===== config.mk =====
export PLATFORM = ihp-sg13g2
export DESIGN_NAME = sext_accumulator
export DESIGN_NICKNAME = d
export VERILOG_FILES = /design/src/rtl/sext_accumulator.sv
export SDC_FILE = /design/constraint.sdc
export NUM_CORES = 1
export LEC_CHECK = 0
export BUFFER_PORTS_ARGS = -buffer_cell sg13g2_buf_2
export CAP_MARGIN = 20
export CORE_ASPECT_RATIO = 0.75
export CORE_UTILIZATION = 41
export DETAILED_ROUTE_END_ITERATION = 10
export PLACE_DENSITY = 0.66
export SYNTH_ARGS = -nofsm -noshare
export SYNTH_HDL_FRONTEND = slang
export SYNTH_SLANG_ARGS = --single-unit

===== constraint.sdc =====
create_clock -name clk -period 2.1 [get_ports clk]
set_input_delay 0 -clock clk [delete_from_list [all_inputs] [get_ports clk]]
set_output_delay 0 -clock clk [all_outputs]
set_load 0.01 [all_outputs]

===== src/rtl/sext_accumulator.sv =====
// Purpose : sign-extends a stream of signed bytes and reduces each block of 2^LOG2_N samples to one 32-bit sum (or average when SEXT_ACC_AVG_EN is defined).
// Latency : result registered on the edge that accepts the last sample of a block; out_valid visible the following cycle.
// Backpres: while a result is held, in_ready is low and out_1 stays stable until out_ready; reset (sync, active-high) discards partial and held blocks.
module sext_accumulator #(
   parameter int LOG2_N = 2
) (
   input  logic        clk,
   input  logic        reset,
   input  logic [7:0]  in_1,
   input  logic        in_valid,
   output logic        in_ready,
   output logic [31:0] out_1,
   output logic        out_valid,
   input  logic        out_ready,
   output logic [7:0]  sample_cnt
);

   // Index of the last sample in a block; N is at most 256 so it fits in 8 bits.
   localparam logic [7:0] CNT_LAST = 8'((1 << LOG2_N) - 1);

   typedef enum logic {
      ACCUM = 1'b0,
      HOLD  = 1'b1
   } state_t;

   state_t      state;
   state_t      state_nxt;
   logic [31:0] acc;
   logic [31:0] acc_nxt;
   logic [7:0]  cnt;
   logic [7:0]  cnt_nxt;
   logic [31:0] res_q;
   logic [31:0] res_nxt;

   logic        in_hs;
   logic        out_hs;
   logic [31:0] sample_sext;
   logic [31:0] block_sum;
   logic [31:0] block_result;

   // Handshake decode: in_ready depends only on state (and reset), never on out_ready.
   always_comb begin
      in_ready  = (state == ACCUM) && !reset;
      out_valid = (state == HOLD);
      in_hs     = in_valid && in_ready;
      out_hs    = out_valid && out_ready;
   end

   // Widen the incoming byte and form the running sum including this sample.
   always_comb begin
      sample_sext = {{24{in_1[7]}}, in_1};
      block_sum   = acc + sample_sext;
`ifdef SEXT_ACC_AVG_EN
      // Arithmetic shift: average rounded toward negative infinity.
      block_result = 32'($signed(block_sum) >>> LOG2_N);
`else
      block_result = block_sum;
`endif
   end

   // Next-state and datapath update; everything holds unless a handshake occurs.
   always_comb begin
      state_nxt = state;
      acc_nxt   = acc;
      cnt_nxt   = cnt;
      res_nxt   = res_q;
      case (state)
         ACCUM: begin
            if (in_hs) begin
               if (cnt == CNT_LAST) begin
                  res_nxt   = block_result;
                  acc_nxt   = 32'h0;
                  cnt_nxt   = 8'h0;
                  state_nxt = HOLD;
               end else begin
                  acc_nxt = block_sum;
                  cnt_nxt = cnt + 8'h1;
               end
            end
         end
         HOLD: begin
            if (out_hs) begin
               state_nxt = ACCUM;
            end
         end
         default: begin
            state_nxt = ACCUM;
         end
      endcase
   end

   // State and datapath registers; reset drops any partial or unconsumed block.
   always_ff @(posedge clk) begin
      if (reset) begin
         state <= ACCUM;
         acc   <= 32'h0;
         cnt   <= 8'h0;
         res_q <= 32'h0;
      end else begin
         state <= state_nxt;
         acc   <= acc_nxt;
         cnt   <= cnt_nxt;
         res_q <= res_nxt;
      end
   end

   // Registered outputs.
   always_comb begin
      out_1      = res_q;
      sample_cnt = cnt;
   end

endmodule


===== ihp-sg13g2_excerpts/config.mk =====
# From ihp-sg13g2/config.mk (excerpt)
# The design's config.mk overrides what is set with ?=.
export DONT_USE_CELLS += \
sg13g2_lgcp_1 \
sg13g2_sighold \
sg13g2_slgcp_1 \
sg13g2_dfrbp_2
export IO_PLACER_V ?= Metal2
export IO_PLACER_H ?= Metal3
export CORE_MARGIN ?= 17.5
export PLACE_DENSITY ?= 0.65
export MIN_ROUTING_LAYER    ?= Metal2
export MAX_ROUTING_LAYER    ?= Metal5

===== ihp-sg13g2_excerpts/tech.lef =====
# From ihp-sg13g2/lef/sg13g2_tech.lef (excerpt)
LAYER Metal2
  TYPE ROUTING ;
  DIRECTION VERTICAL ;
  PITCH 0.48 ;
  WIDTH 0.20 ;
END Metal2
LAYER Metal3
  TYPE ROUTING ;
  DIRECTION HORIZONTAL ;
  PITCH 0.42 ;
  WIDTH 0.20 ;
END Metal3
LAYER Metal4
  TYPE ROUTING ;
  DIRECTION VERTICAL ;
  PITCH 0.48 ;
  WIDTH 0.20 ;
END Metal4
LAYER Metal5
  TYPE ROUTING ;
  DIRECTION HORIZONTAL ;
  PITCH 0.42 ;
  WIDTH 0.20 ;
END Metal5
# From ihp-sg13g2/lef/sg13g2_stdcell.lef (excerpt)
SITE CoreSite
  CLASS CORE ;
  SIZE 0.48 BY 3.78 ;
END CoreSite

===== ihp-sg13g2_excerpts/setRC.tcl =====
# From ihp-sg13g2/setRC.tcl (excerpt)
# kohm/um and pF/um, for estimates until the routed wires are extracted.
set_layer_rc -layer Metal2 -resistance 2.53519E-03 -capacitance 1.69121E-04
set_layer_rc -layer Metal3 -resistance 1.54329E-03 -capacitance 1.82832E-04
set_layer_rc -layer Metal4 -resistance 6.31424E-04 -capacitance 1.66454E-04
set_layer_rc -layer Metal5 -resistance 6.84051E-04 -capacitance 8.57431E-05
set_wire_rc -signal -resistance 2.07259E-03 -capacitance 1.73072E-04
set_wire_rc -clock -resistance 2.48603E-03 -capacitance 1.44812E-04

===== ihp-sg13g2_excerpts/cells.lib =====
/* Parts of the Liberty data used for synthesis and timing (excerpt, values as in the source).
   Cells: for some kinds of gate, the type with the most instances after synthesis of run 1. It also
   covers part of the worst setup path after synthesis of run 1. Some of that path's arcs have their
   delay table, with only the index points near the path's slews and loads. Of an arc's conditions,
   only those that set its delay on the path are kept. The other tables are samples, cut to their
   first index points. Other cells, attributes and tables are omitted. */
/* ihp-sg13g2/lib/sg13g2_stdcell_typ_1p20V_25C.lib */
library (sg13g2_stdcell_typ_1p20V_25C) {
  delay_model : table_lookup;
  capacitive_load_unit (1,pf);
  leakage_power_unit : "1pW";
  time_unit : "1ns";
  voltage_unit : "1V";
  nom_temperature : 25;
  nom_voltage : 1.2;
  operating_conditions (sg13g2_stdcell_typ_1p20V_25C) {
    process : 1;
    temperature : 25;
    voltage : 1.2;
  }
  power_lut_template (POWER_7x7ds1) {
    variable_1 : input_transition_time;
    variable_2 : total_output_net_capacitance;
  }
  lu_table_template (TIMING_DELAY_7x7ds1) {
    variable_1 : input_net_transition;
    variable_2 : total_output_net_capacitance;
  }
  power_lut_template (passive_POWER_7x1ds1) {
    variable_1 : input_transition_time;
  }
  cell (sg13g2_a221oi_1) {
    area : 14.5152;
    pin (Y) {
      direction : "output";
      function : "!((A1*A2)+(B1*B2)+C1)";
      timing () {
        related_pin : "B1";
        timing_sense : negative_unate;
        timing_type : combinational;
        when : "(A1 * !A2 * B2 * !C1)";
        cell_rise (TIMING_DELAY_7x7ds1) {
          index_1 ("0.0186, 0.0966");
          index_2 ("0.001, 0.0234");
          values ( \
            "0.0954356, 0.296232", \
            "0.122105, 0.32595" \
          );
        }
      }
    }
    pin (A1) {
      direction : "input";
      capacitance : 0.00296655;
    }
    pin (A2) {
      direction : "input";
      capacitance : 0.00300247;
    }
    pin (B1) {
      direction : "input";
      capacitance : 0.00292453;
    }
    pin (B2) {
      direction : "input";
      capacitance : 0.00302059;
    }
    pin (C1) {
      direction : "input";
      capacitance : 0.0028559;
    }
  }
  cell (sg13g2_buf_8) {
    area : 23.5872;
    pin (X) {
      direction : "output";
      function : "A";
      timing () {
        related_pin : "A";
        timing_sense : positive_unate;
        timing_type : combinational;
        cell_rise (TIMING_DELAY_7x7ds1) {
          index_1 ("0.0186, 0.0966");
          index_2 ("0.001, 0.1872, 0.312");
          values ( \
            "0.0558704, 0.128711, 0.172578", \
            "0.0936785, 0.167695, 0.211413" \
          );
        }
      }
    }
    pin (A) {
      direction : "input";
      capacitance : 0.00856578;
    }
  }
  cell (sg13g2_dfrbpq_1) {
    area : 48.9888;
    cell_leakage_power : 510.516;
    pin (Q) {
      direction : "output";
      function : "IQ";
    }
    pin (CLK) {
      direction : "input";
      capacitance : 0.00276968;
      internal_power () {
        rise_power (passive_POWER_7x1ds1) {
          index_1 ("0.0186, 0.0966, 0.174");
          values ( \
            "0.0110468, 0.0106605, 0.0106869" \
          );
        }
      }
    }
    pin (D) {
      direction : "input";
      capacitance : 0.00141962;
    }
    pin (RESET_B) {
      direction : "input";
      capacitance : 0.00508666;
    }
    ff (IQ,IQN) {
      clear : "RESET_B'";
      clocked_on : "CLK";
      next_state : "D";
    }
  }
  cell (sg13g2_nand3_1) {
    area : 9.072;
    cell_leakage_power : 87.1848;
    pin (Y) {
      direction : "output";
      function : "!(A*B*C)";
    }
    pin (A) {
      direction : "input";
      capacitance : 0.00287977;
    }
    pin (B) {
      direction : "input";
      capacitance : 0.00300949;
    }
    pin (C) {
      direction : "input";
      capacitance : 0.00297917;
    }
  }
  cell (sg13g2_nor2_1) {
    area : 7.2576;
    cell_leakage_power : 82.9235;
    pin (Y) {
      direction : "output";
      function : "!(A+B)";
    }
    pin (A) {
      direction : "input";
      capacitance : 0.00304068;
    }
    pin (B) {
      direction : "input";
      capacitance : 0.00291906;
    }
  }
  cell (sg13g2_o21ai_1) {
    area : 9.072;
    cell_leakage_power : 126.64;
    pin (Y) {
      direction : "output";
      function : "!((A1+A2)*B1)";
      timing () {
        related_pin : "A2";
        timing_sense : negative_unate;
        timing_type : combinational;
        cell_fall (TIMING_DELAY_7x7ds1) {
          index_1 ("0.174, 0.3294");
          index_2 ("0.001, 0.0234, 0.039");
          values ( \
            "0.0752713, 0.197652, 0.26575", \
            "0.0903018, 0.244209, 0.320506" \
          );
        }
      }
      internal_power () {
        related_pin : "B1";
        rise_power (POWER_7x7ds1) {
          index_1 ("0.0186, 0.0966, 0.174");
          index_2 ("0.001, 0.0234");
          values ( \
            "0.00172614, 0.00224959", \
            "0.00156982, 0.00200902", \
            "0.00172095, 0.00186158" \
          );
        }
      }
    }
    pin (A1) {
      direction : "input";
      capacitance : 0.00337155;
    }
    pin (A2) {
      direction : "input";
      capacitance : 0.0033406;
    }
    pin (B1) {
      direction : "input";
      capacitance : 0.00320963;
    }
  }
  cell (sg13g2_or3_1) {
    area : 12.7008;
    pin (X) {
      direction : "output";
      function : "(A+B+C)";
      timing () {
        related_pin : "A";
        timing_sense : positive_unate;
        timing_type : combinational;
        cell_fall (TIMING_DELAY_7x7ds1) {
          index_1 ("0.0186, 0.0966");
          index_2 ("0.001, 0.0234");
          values ( \
            "0.132965, 0.207909", \
            "0.159973, 0.235072" \
          );
        }
      }
    }
    pin (A) {
      direction : "input";
      capacitance : 0.00259423;
    }
    pin (B) {
      direction : "input";
      capacitance : 0.00252763;
    }
    pin (C) {
      direction : "input";
      capacitance : 0.00240308;
    }
  }
}

Word-level counts from Yosys, hierarchy flattened
Cells that the tools add are included.

Logic and storage cells: 20. Flip-flop bits (word level): 73. Bits of input ports: 12.

Multiplexer cells: 6. Reductions and logical operators: 6. Equal/unequal tests: 1. $add $sub $neg: 2. Bitwise operators: 1.

Operator list (number): 32-bit adder (1); 32-bit two-way mux (1); 8-bit by 1-bit adder with 8-bit output, second input constant (1); 8-bit by 2-bit == test with 1-bit output, second input constant (1); 8-bit two-way mux (1); 1-bit logical AND (3); 1-bit two-way mux (3); 3-bit AND reduction (1); 1-bit case mux with 2 select lines (1); 2-bit AND reduction (1); 1-bit logical NOT (1); 1-bit inverter (1).

Depth between registers and ports, before layout
Gate-level depths: netlist of run 1.

Depth after elaboration: 5. Depth in mapped cells: 12.

Worst setup path before layout of run 1
Ideal clock, no wire load.

Path kind: reg-to-reg. Start: reg acc[1]. End: reg acc[7]. Data required time: 1.979 ns. Library setup time: 0.121 ns. Setup slack: 0.532 ns. Arrival time: 1.447 ns. Cell stages (with the launch flop): 12. Path through: dfrbpq_1 buf_8 or2_1 a221oi_1 o21ai_1 a221oi_1 buf_4 a21o_1 buf_8 nand3_1 and4_1 or3_1.

Cells in the longest elaborated chain, start to end: 2.

RTL lines: start: declaration (RTL line 28) `logic [31:0] acc;`; start signal: assignment (RTL line 101) `acc <= acc_nxt;`; 32-bit adder (RTL line 52) `block_sum = acc + sample_sext;`; 32-bit two-way mux (RTL line 70) `if (cnt == CNT_LAST) begin`.

Every way passes these cells. A chain may end at the register's enable or synchronous reset.

Worst setup path in the final report of run 1
Start: reg acc[1]. End: reg res_q[17] (netlist: out_1[17]).

Cells in the longest elaborated chain, start to end: 1.

RTL lines: 32-bit adder (RTL line 52); end signal: assignment (RTL line 103) `res_q <= res_nxt;`; end: declaration (RTL line 32) `logic [31:0] res_q;`.

Every way passes these cells.

The excerpt's cells in the synthesized netlist of run 1
Instances and area: nor2_1 (number 81, total area 587.9 um^2); dfrbpq_1 (number 73, total area 3576.2 um^2); o21ai_1 (number 73, total area 662.3 um^2); nand3_1 (number 54, total area 489.9 um^2); or3_1 (number 13, total area 165.1 um^2); a221oi_1 (number 10, total area 145.2 um^2); buf_8 (number 6, total area 141.5 um^2); types not in the excerpt (30) (number 401, total area 4246.9 um^2); total (number 711, total area 10014.9 um^2).

Cell delays on the worst setup path before layout of run 1
Ideal clock, no wire load.

Path kind: reg-to-reg. Clock arrival at the launching flip-flop: 0.0000 ns.

Arc by arc: dfrbpq_1 (arc CLK->Q, edge in and out rise->fall, slew at the input 0.0000 ns, fanout 1, load 0.0084 pF, cell delay 0.1635 ns, arrival at the output 0.1635 ns); buf_8 (arc A->X, edge in and out fall->fall, slew at the input 0.0358 ns, fanout 7, load 0.0198 pF, cell delay 0.0779 ns, arrival at the output 0.2413 ns); or2_1 (arc A->X, edge in and out fall->fall, slew at the input 0.0236 ns, fanout 1, load 0.0029 pF, cell delay 0.1002 ns, arrival at the output 0.3415 ns); a221oi_1 (arc B1->Y, edge in and out fall->rise, slew at the input 0.0278 ns, fanout 3, load 0.0105 pF, cell delay 0.1840 ns, arrival at the output 0.5256 ns); o21ai_1 (arc A2->Y, edge in and out rise->fall, slew at the input 0.1993 ns, fanout 2, load 0.0055 pF, cell delay 0.1033 ns, arrival at the output 0.6289 ns); a221oi_1 (arc B2->Y, edge in and out fall->rise, slew at the input 0.0644 ns, fanout 1, load 0.0039 pF, cell delay 0.1499 ns, arrival at the output 0.7788 ns); buf_4 (arc A->X, edge in and out rise->rise, slew at the input 0.1195 ns, fanout 5, load 0.0171 pF, cell delay 0.1348 ns, arrival at the output 0.9136 ns); a21o_1 (arc A1->X, edge in and out rise->rise, slew at the input 0.0386 ns, fanout 1, load 0.0087 pF, cell delay 0.1143 ns, arrival at the output 1.0280 ns); buf_8 (arc A->X, edge in and out rise->rise, slew at the input 0.0531 ns, fanout 4, load 0.0289 pF, cell delay 0.0836 ns, arrival at the output 1.1116 ns); nand3_1 (arc B->Y, edge in and out rise->fall, slew at the input 0.0294 ns, fanout 2, load 0.0054 pF, cell delay 0.0837 ns, arrival at the output 1.1953 ns); and4_1 (arc D->X, edge in and out fall->fall, slew at the input 0.0878 ns, fanout 1, load 0.0026 pF, cell delay 0.1152 ns, arrival at the output 1.3105 ns); or3_1 (arc A->X, edge in and out fall->fall, slew at the input 0.0242 ns, fanout 1, load 0.0014 pF, cell delay 0.1363 ns, arrival at the output 1.4468 ns).

Arrival time: 1.4468 ns. Data required time: 1.9786 ns. Setup slack: 0.5318 ns.

==> flow_summary.ini, run 1 <==
[clock_network]
cts_made_buffers = 17
cts_root_buffer = buf_8
clkSinkCount = 73
htreeDepth = 4
cts_tree = done
clk_path_buf_depth = 2
clk_latency_ps = 300
clk_pin_slew_ps = 30

[timing]
rsz0062_at_grt = no
period_share_pct = 90.32
min_period_ps = 1897
relSlewSlack_pct = 83.98
slew_violations = 0
final.setup_skew_ps = 12.71
worst-slew-pin-transition_ps = 401.6
setup_viol_count_final = 0
drv_fanout = 1
finalHoldViolations = 0
timing.fmax_ghz = 0.5272
hold_slack_ps = 22.22
timing.setup.tns_ps = 0

[min_path]
hold_path_depth = 4
hp-start = reset
hold_class = primary input to register
holdPathEnd = acc[21]

[yosys]
synthMuxAreaShare_pct = 0.9059
synthTopCellsByCount = nor2_1, dfrbpq_1, o21ai_1
synth-simple-area-share_pct = 35.87
postSynthAreaPerCell_sq_um = 14.09
synth_top_area_share_pct = 35.71
ys_top_cells_by_area = dfrbpq_1, o21ai_1, nor2_1
syn_area_sq_um = 10020
synth_comb_area_leader = simple AND/OR/NAND/NOR gates
synth_most_common_cell = nor2_1
synth_compound_area_share_pct = 14.23
ys_ff_latch = 73
yosysTopAreaCell = dfrbpq_1
syn_inst = 711
seq_area_frac_synth_pct = 35.71
ys_types = 37
ys.flop_type = dfrbpq_1
yosys_warnings = 1
synth_xor_xnor_area_share_pct = 4.493

[die]
fp.dieW_um = 215.5
die_h_um = 170.4
die_area_sq_um = 36710
num_rows = 35
tap_cells = 0
core_area_sq_um = 23810
io_pins = 54
start_util_pct = 42.06

[setup_path]
reg2reg_to = out_1[17]
worstReg2RegStart = acc[1]
arrival_ps = 2080
r2r_cells = 9
start_kind = register
cp_max_fo = 7
endpoint_kind = register
crit_required_ps = 2280
path_class = register to register
rrSetupSlack_ps = 200

[global_routing]
grt_pass1_wl_mm = 34.08
gr-total-overflow = 0
grt_usage_pct = 8.025
grt_pass1_vias = 5414
grt_start_max_net_pins = 17
antenna_found_initial = 0

[layout]
final_layout_size_suffix_gt1_share_pct = 10.66
num_antenna_cells = 0
nets = 861
area_delta_synth_final_pct = 15.22
fin_area_sq_um = 11540

[place]
gp_congestion = 0.5077
dp_hpwl_mm = 16.71
place_area_sq_um = 10700
numPortBuffers = 53

[pwr]
cellLeakagePower_uw = 0.8124
power_density_nw_per_um2 = 404.3
ir_drop_mv = 10.50

[route]
viasPerCell = 6.112
initialDrtViolationCount = 281
wl_metal2_mm = 9.600
postRouteAntennaNets = 0
routedWlPerCell_um = 25.00
wl_metal3_mm = 11.31
drc = 0
wirelength_mm = 21.35
wl_metal4_um = 360
vias = 5220
drt_first_pass_iters = 4
top_layer = Metal5

[outcome]
outcome = finished with violations
violations = max-fanout violations

[run]
drv_cap = 0
-- sequential cells by signal, indices dropped and copies added (netlist names) --
signal,flops
sample_cnt,8
out_1,32
out_valid,1
acc,32
-- per-stage QoR --
stage | power [uW] | utilization, % | setup WS [ps] | instances
2_1_floorplan | 2846 | - | 531.8 | 783
3_3_place_gp | 3007 | 44.94 | 281.0 | 827
3_5_place_dp | 3012 | 44.94 | 238.8 | 827
4_1_cts | 4676 | 48.39 | 231.8 | 853
5_1_grt | 4871 | 48.46 | 17.55 | 854
6_report | 4666 | 48.46 | 203.2 | 854
-- cells in the final DEF (no fill, tap or decap), drive strengths merged, types with 14 or more instances in the layout --
master and n:
buf 129, nor2 85, o21ai 73, dfrbpq 73
tiehi 73, nand3 54, nand2 38, nand3b 33
inv 29, nand2b 29, a21oi 29, nor3 24
xnor2 17, or4 17, a22oi 16, nand4 15
xor2 14
-- routing by layer --
| metal | GRT usage, % | vias up |
|---|---|---|
| Metal1 | - | 2760 |
| Metal2 | 16.45 | 2370 |
| Metal3 | 15.50 | 80 |
| Metal4 | 0.03616 | 10 |
| Metal5 | 0.07710 | - |
-- kinds of logic after synthesis --
logic type | count (synthesis)
xor gates and xnor gates | 31
other | 1
DFF | 73
AOI/OAI and AO/OA | 141
and+or+nand+nor | 370
buffers and inverters | 90
muxes | 5
-- where the power goes --
part / switching, uW / internal [uW]
Sequential: 127 / 2060
Combinational: 512 / 319
Clock: 496 / 1150
Total: 1140 / 3530
-- worst max path at each step --
stage | end | from | slack (ps)
4_1_cts | out_1[17] | acc[1] | 230
3_3_place_gp | out_1[17] | acc[1] | 280
2_1_floorplan | acc[7] | acc[1] | 530
5_1_grt | out_1[17] | acc[1] | 20
6_report | out_1[17] | acc[1] | 200
3_5_place_dp | out_1[17] | acc[1] | 240
-- layout make-up --
class / instances / area (sq um)
multi-input combinational: 547 / 5559
tie: 73 / 529.8
sequential: 73 / 3576
clock inverter: 7 / 38.10
inverter: 22 / 119.8
timing repair buffer: 115 / 967.1
clock buffer: 17 / 749.3
fill: 1485 / 12270
-- worst max-delay path, stage by stage, from the launching register on --
cell and delay (ps):
dfrbpq_1 220, or2_1 130, a221oi_1 220, o21ai_1 130, a221oi_1 250, a21o_1 260
buf_1 180, a21oi_2 120, or4_1 210, nand3_1 50
-- repair_timing --
item	in CTS	in global routing
hold endpoints to repair	2	1
hold buffers	2	1
setup buffers	0	0
resized for setup	0	0
Power figures use the tool's default switching activity.
==> run 2: changes to the inputs <==
GPL_TIMING_DRIVEN = 1   (was unset)
PLACE_DENSITY = unset   (was 0.66)
==> flow_summary.ini, run 2 (same netlist as run 1, synthesis figures left out) <==
[outcome]
outcome = finished with violations
violations = max-fanout violations

[setup_path]
reg2reg_to = acc[31]
arrival_ps = 2050
r2r_cells = 8
endpoint = acc[31]
crit_required_ps = 2260
start_kind = register
path_class = register to register
cp_max_fo = 7
endpoint_kind = register
worstReg2RegStart = acc[1]
rrSetupSlack_ps = 210
cp-startpoint = acc[1]

[global_routing]
grt_start_max_net_pins = 17
grt_pass1_vias = 5452
grt_usage_pct = 8.174
gr-total-overflow = 0
antenna_found_initial = 0
grt_pass1_wl_mm = 34.86

[timing]
slew_violations = 0
final.setup_skew_ps = 3.362
period_share_pct = 89.86
rsz0062_at_grt = no
timing.setup.tns_ps = 0
finalHoldViolations = 0
timing.fmax_ghz = 0.5299
setup_viol_count_final = 0
worst-slew-pin-transition_ps = 402.1
min_period_ps = 1887
drv_fanout = 1
relSlewSlack_pct = 83.97

[route]
initialDrtViolationCount = 371
wirelength_mm = 21.81
postRouteAntennaNets = 0
routedWlPerCell_um = 25.51
drc = 0
vias = 5410
viasPerCell = 6.327
drt_first_pass_iters = 4

[min_path]
hp-start = in_1[4]
hold_class = primary input to register
hold_path_depth = 4

[die]
die_area_sq_um = 36710
io_pins = 54
core_area_sq_um = 23810
num_rows = 35
die_h_um = 170.4
fp.dieW_um = 215.5
start_util_pct = 42.06
tap_cells = 0

[clock_network]
clkSinkCount = 73
cts_made_buffers = 17
htreeDepth = 4
clk_path_buf_depth = 2
cts_tree = done
clk_pin_slew_ps = 30
clk_latency_ps = 300
cts_setup_buffers = 0
cts_root_buffer = buf_8

[place]
place_inst = 827
numPortBuffers = 53
dp_hpwl_mm = 17.11
gp_congestion = 0.5061

[layout]
regArea_sq_um = 3576
utilization_pct = 48.56
nets = 862
fill_cells = 1431
layout_common_cells = nor2_1, o21ai_1, dfrbpq_1, tiehi
final_layout_size_suffix_gt1_share_pct = 10.53
num_antenna_cells = 0
final_cells = 855
multi_input_area_sq_um = 5570
final_common_cell = nor2_1
area_delta_synth_final_pct = 15.45

[run]
drv_cap = 0

[pwr]
cellLeakagePower_uw = 0.8200
power_density_nw_per_um2 = 403.9
ir_drop_mv = 7.837
power_uw = 4670
## run 2: worst min-delay path by stage
stage	to	slack [ps]
2_1_floorplan	in_ready	50
3_3_place_gp	out_valid	150
3_5_place_dp	out_valid	150
4_1_cts	acc[4]	20
5_1_grt	acc[4]	30
6_report	acc[4]	40
## run 2: what timing repair did
| action | 4_1_cts | 5_1_grt |
|---|---|---|
| setup endpoints to repair | 0 | 1 |
| resized for setup | 0 | 1 |
| endpoints found under the hold margin | 4 | 0 |
| hold buffers | 4 | 0 |
## run 2: final cells by class
| cell class | count | area share (%) |
|---|---|---|
| timing repair buffer | 116 | 8.473 |
| inverter | 22 | 1.036 |
| sequential | 73 | 30.93 |
| clock buffer | 17 | 6.480 |
| tie | 73 | 4.582 |
| clock inverter | 7 | 0.3295 |
| multi-input combinational | 547 | 48.17 |
## run 2: where the power goes
| group | switching (uW) | total [uW] | internal, uW |
|---|---|---|---|
| clock network | 501 | 1650 | 1150 |
| logic | 507 | 826 | 319 |
| registers | 132 | 2190 | 2060 |
## run 2: critical path, cell delays in order, from the launching register on
cell	delay [ps]
dfrbpq_1	230
a22oi_1	120
or4_1	220
and3_1	140
a21oi_2	170
o21ai_1	210
a221oi_1	390
or4_1	190
nand3_1	80
## run 2: metrics by stage
| stage | hold WS (ps) | cell area [sq um] | worst slack, ps |
|---|---|---|---|
| final | 41.30 | 11560 | 212.8 |
| after detailed placement | 151.3 | 10700 | 249.5 |
| after floorplan | 48.76 | 10540 | 531.8 |
| after global placement | 146.1 | 10700 | 296.7 |
| after global routing | 31.82 | 11560 | 10.40 |
| after CTS | 21.97 | 11550 | 191.1 |
## run 2: layer usage
layer | up-vias | track usage [%] | routed length [um]
Metal1 | 2760 | - | -
Metal2 | 2466 | 17.72 | 9613
Metal3 | 178 | 15.05 | 11230
Metal4 | 6 | 0.1205 | 898
Metal5 | - | 0 | 74
==> run 3: changes to the inputs <==
ABC_AREA = 1   (was unset)
==> flow_summary.ini, run 3 <==
[timing]
setup_viol_count_final = 0
final.setup_skew_ps = 2.417
relSlewSlack_pct = 92.02
period_share_pct = 91.28
min_period_ps = 1917
drv_fanout = 1
finalHoldViolations = 0
slew_violations = 0
worst-slew-pin-transition_ps = 200.0
timing.fmax_ghz = 0.5217

[global_routing]
grt_pass1_vias = 4122
grt_pass1_wl_mm = 24.54
grt_start_max_net_pins = 17
grt_usage_pct = 6.804
gr-total-overflow = 0
antenna_found_initial = 0

[route]
wl_metal2_mm = 7.542
wl_metal3_mm = 6.956
drc = 0
viasPerCell = 5.289
wirelength_mm = 14.74
top_layer = Metal4
routedWlPerCell_um = 19.47
vias = 4004
initialDrtViolationCount = 180
wl_metal4_um = 238
drt_first_pass_iters = 4
postRouteAntennaNets = 0

[pwr]
p_int_uw = 3248
power_density_nw_per_um2 = 402.4
p_clk_share_pct = 40.5
cellLeakagePower_uw = 0.6602
ir_drop_mv = 17.43
p_comb_share_pct = 10.3
p_switching_uw = 771.9
power_uw = 4020
switching_share_pct = 19.20
seqPwrFrac_pct = 49.3

[place]
gp_congestion = 0.4973
dp_hpwl_mm = 11.70
numPortBuffers = 53
place_area_sq_um = 9145
place_inst = 729

[clock_network]
htreeDepth = 4
cts_root_buffer = buf_8
clk_latency_ps = 300
cts_tree = done
clk_path_buf_depth = 2
clk_pin_slew_ps = 30
cts_made_buffers = 17
clkSinkCount = 73

[setup_path]
arrival_ps = 2090
crit_required_ps = 2270
endpoint_kind = register
path_class = register to register
cp_max_fo = 3
start_kind = register

[die]
fp.dieW_um = 198.6
die_area_sq_um = 31320
start_util_pct = 41.69
tap_cells = 0
die_h_um = 157.7
num_rows = 32
io_pins = 54
core_area_sq_um = 19740

[outcome]
violations = max-fanout violations
outcome = finished with violations

[layout]
utilization_pct = 50.61
final_cells = 757
final_common_cell = nand2_1
fin_area_sq_um = 9990
num_antenna_cells = 0
final_layout_size_suffix_gt1_share_pct = 15.98
fill_cells = 1167
nets = 764
area_delta_synth_final_pct = 21.38
layout_common_cells = nand2_1, inv_1, tiehi, dfrbpq_1

[run]
drv_cap = 0

[yosys]
postSynthAreaPerCell_sq_um = 13.79
yosys_warnings = 1
ys_ff_latch = 73
syn_inst = 597
synth_top_area_share_pct = 43.45
yosysTopAreaCell = dfrbpq_1
seq_area_frac_synth_pct = 43.45
ys_types = 29
synthTopCellsByCount = nand2_1, inv_1, dfrbpq_1
syn_area_sq_um = 8230
synth_most_common_cell = nand2_1
ys.flop_type = dfrbpq_1
ys_top_cells_by_area = dfrbpq_1, nand2_1, o21ai_1

[min_path]
hold_class = primary input to register
run 3: routing by layer:
metal	up-vias	track usage, %
Metal1	2163	-
Metal3	68	11.61
Metal4	0	0
Metal2	1773	16.10
Metal5	-	0
run 3: through the flow:
step | hold WS, ps | worst slack, ps | setup TNS, ps
global placement | 146.3 | 232.5 | 0
floorplan | 49.89 | 415.9 | 0
global route | 23.43 | -8.123 | -8.123
detailed placement | 154.3 | 180.5 | 0
CTS | 11.51 | 163.9 | 0
finish | 21.41 | 183.1 | 0
run 3: worst max-delay path, cell delays in order (launching register included):
cell and delay (ps):
dfrbpq_1 210, nand2_2 60, o21ai_1 140, nand2_1 90
nand2_2 50, nand3_1 80, nand2_2 50, nand2_1 60
nand2_2 40, nand3_1 90, nand2_2 70, nand2_2 60
nand2_2 50, nand2_2 50, nand2_2 40, nand2_2 50
nand2_2 40, nand2_2 50, nand2_2 40, nand2_2 50
nand2_2 40, nand2_1 70, nand2_2 40, xnor2_1 110
nand2_2 70, a21oi_2 70
run 3: repair_timing:
item                       4_1_cts  5_1_grt
hold buffers                     3        0
setup buffers                    0        1
gates resized for setup          0        1
setup endpoints to repair        0        2
hold endpoints to repair         5        0
run 3: worst paths after layout:
check,start,endpoint,slack [ps],depth (start not counted)
min,in_1[0],acc[0],20,4
min reg2reg,out_1[7],out_1[7],300,2
max,acc[0],acc[30],180,25
max reg2reg,acc[0],acc[30],180,25
run 3: area by class of cell:
| type | count | area (sq um) | area share, % |
|---|---|---|---|
| Timing Repair Buffer | 86 | 751.2 | 7.519 |
| Inverter | 87 | 477.2 | 4.777 |
| Tie cell | 73 | 529.8 | 5.303 |
| Clock inverter | 7 | 38.10 | 0.3814 |
| Clock buffer | 17 | 749.3 | 7.501 |
| Multi-Input combinational cell | 414 | 3866 | 38.70 |
| Sequential cell | 73 | 3578 | 35.82 |
run 3: power groups by stage:
stage	clock network (uW)	logic [uW]	registers [uW]
floorplan	0	326	1990
global placement	0	394	1990
detailed placement	0	400	2000
CTS	1670	407	1980
global route	1730	463	1980
finish	1630	412	1980
run 3: cells by family after synthesis:
group	synth area share [%]
and+or+nand+nor	25.22
AOI/OAI and AO/OA	12.59
other	0.08818
DFF	43.45
xor gates and xnor gates	9.171
buffers and inverters	9.480
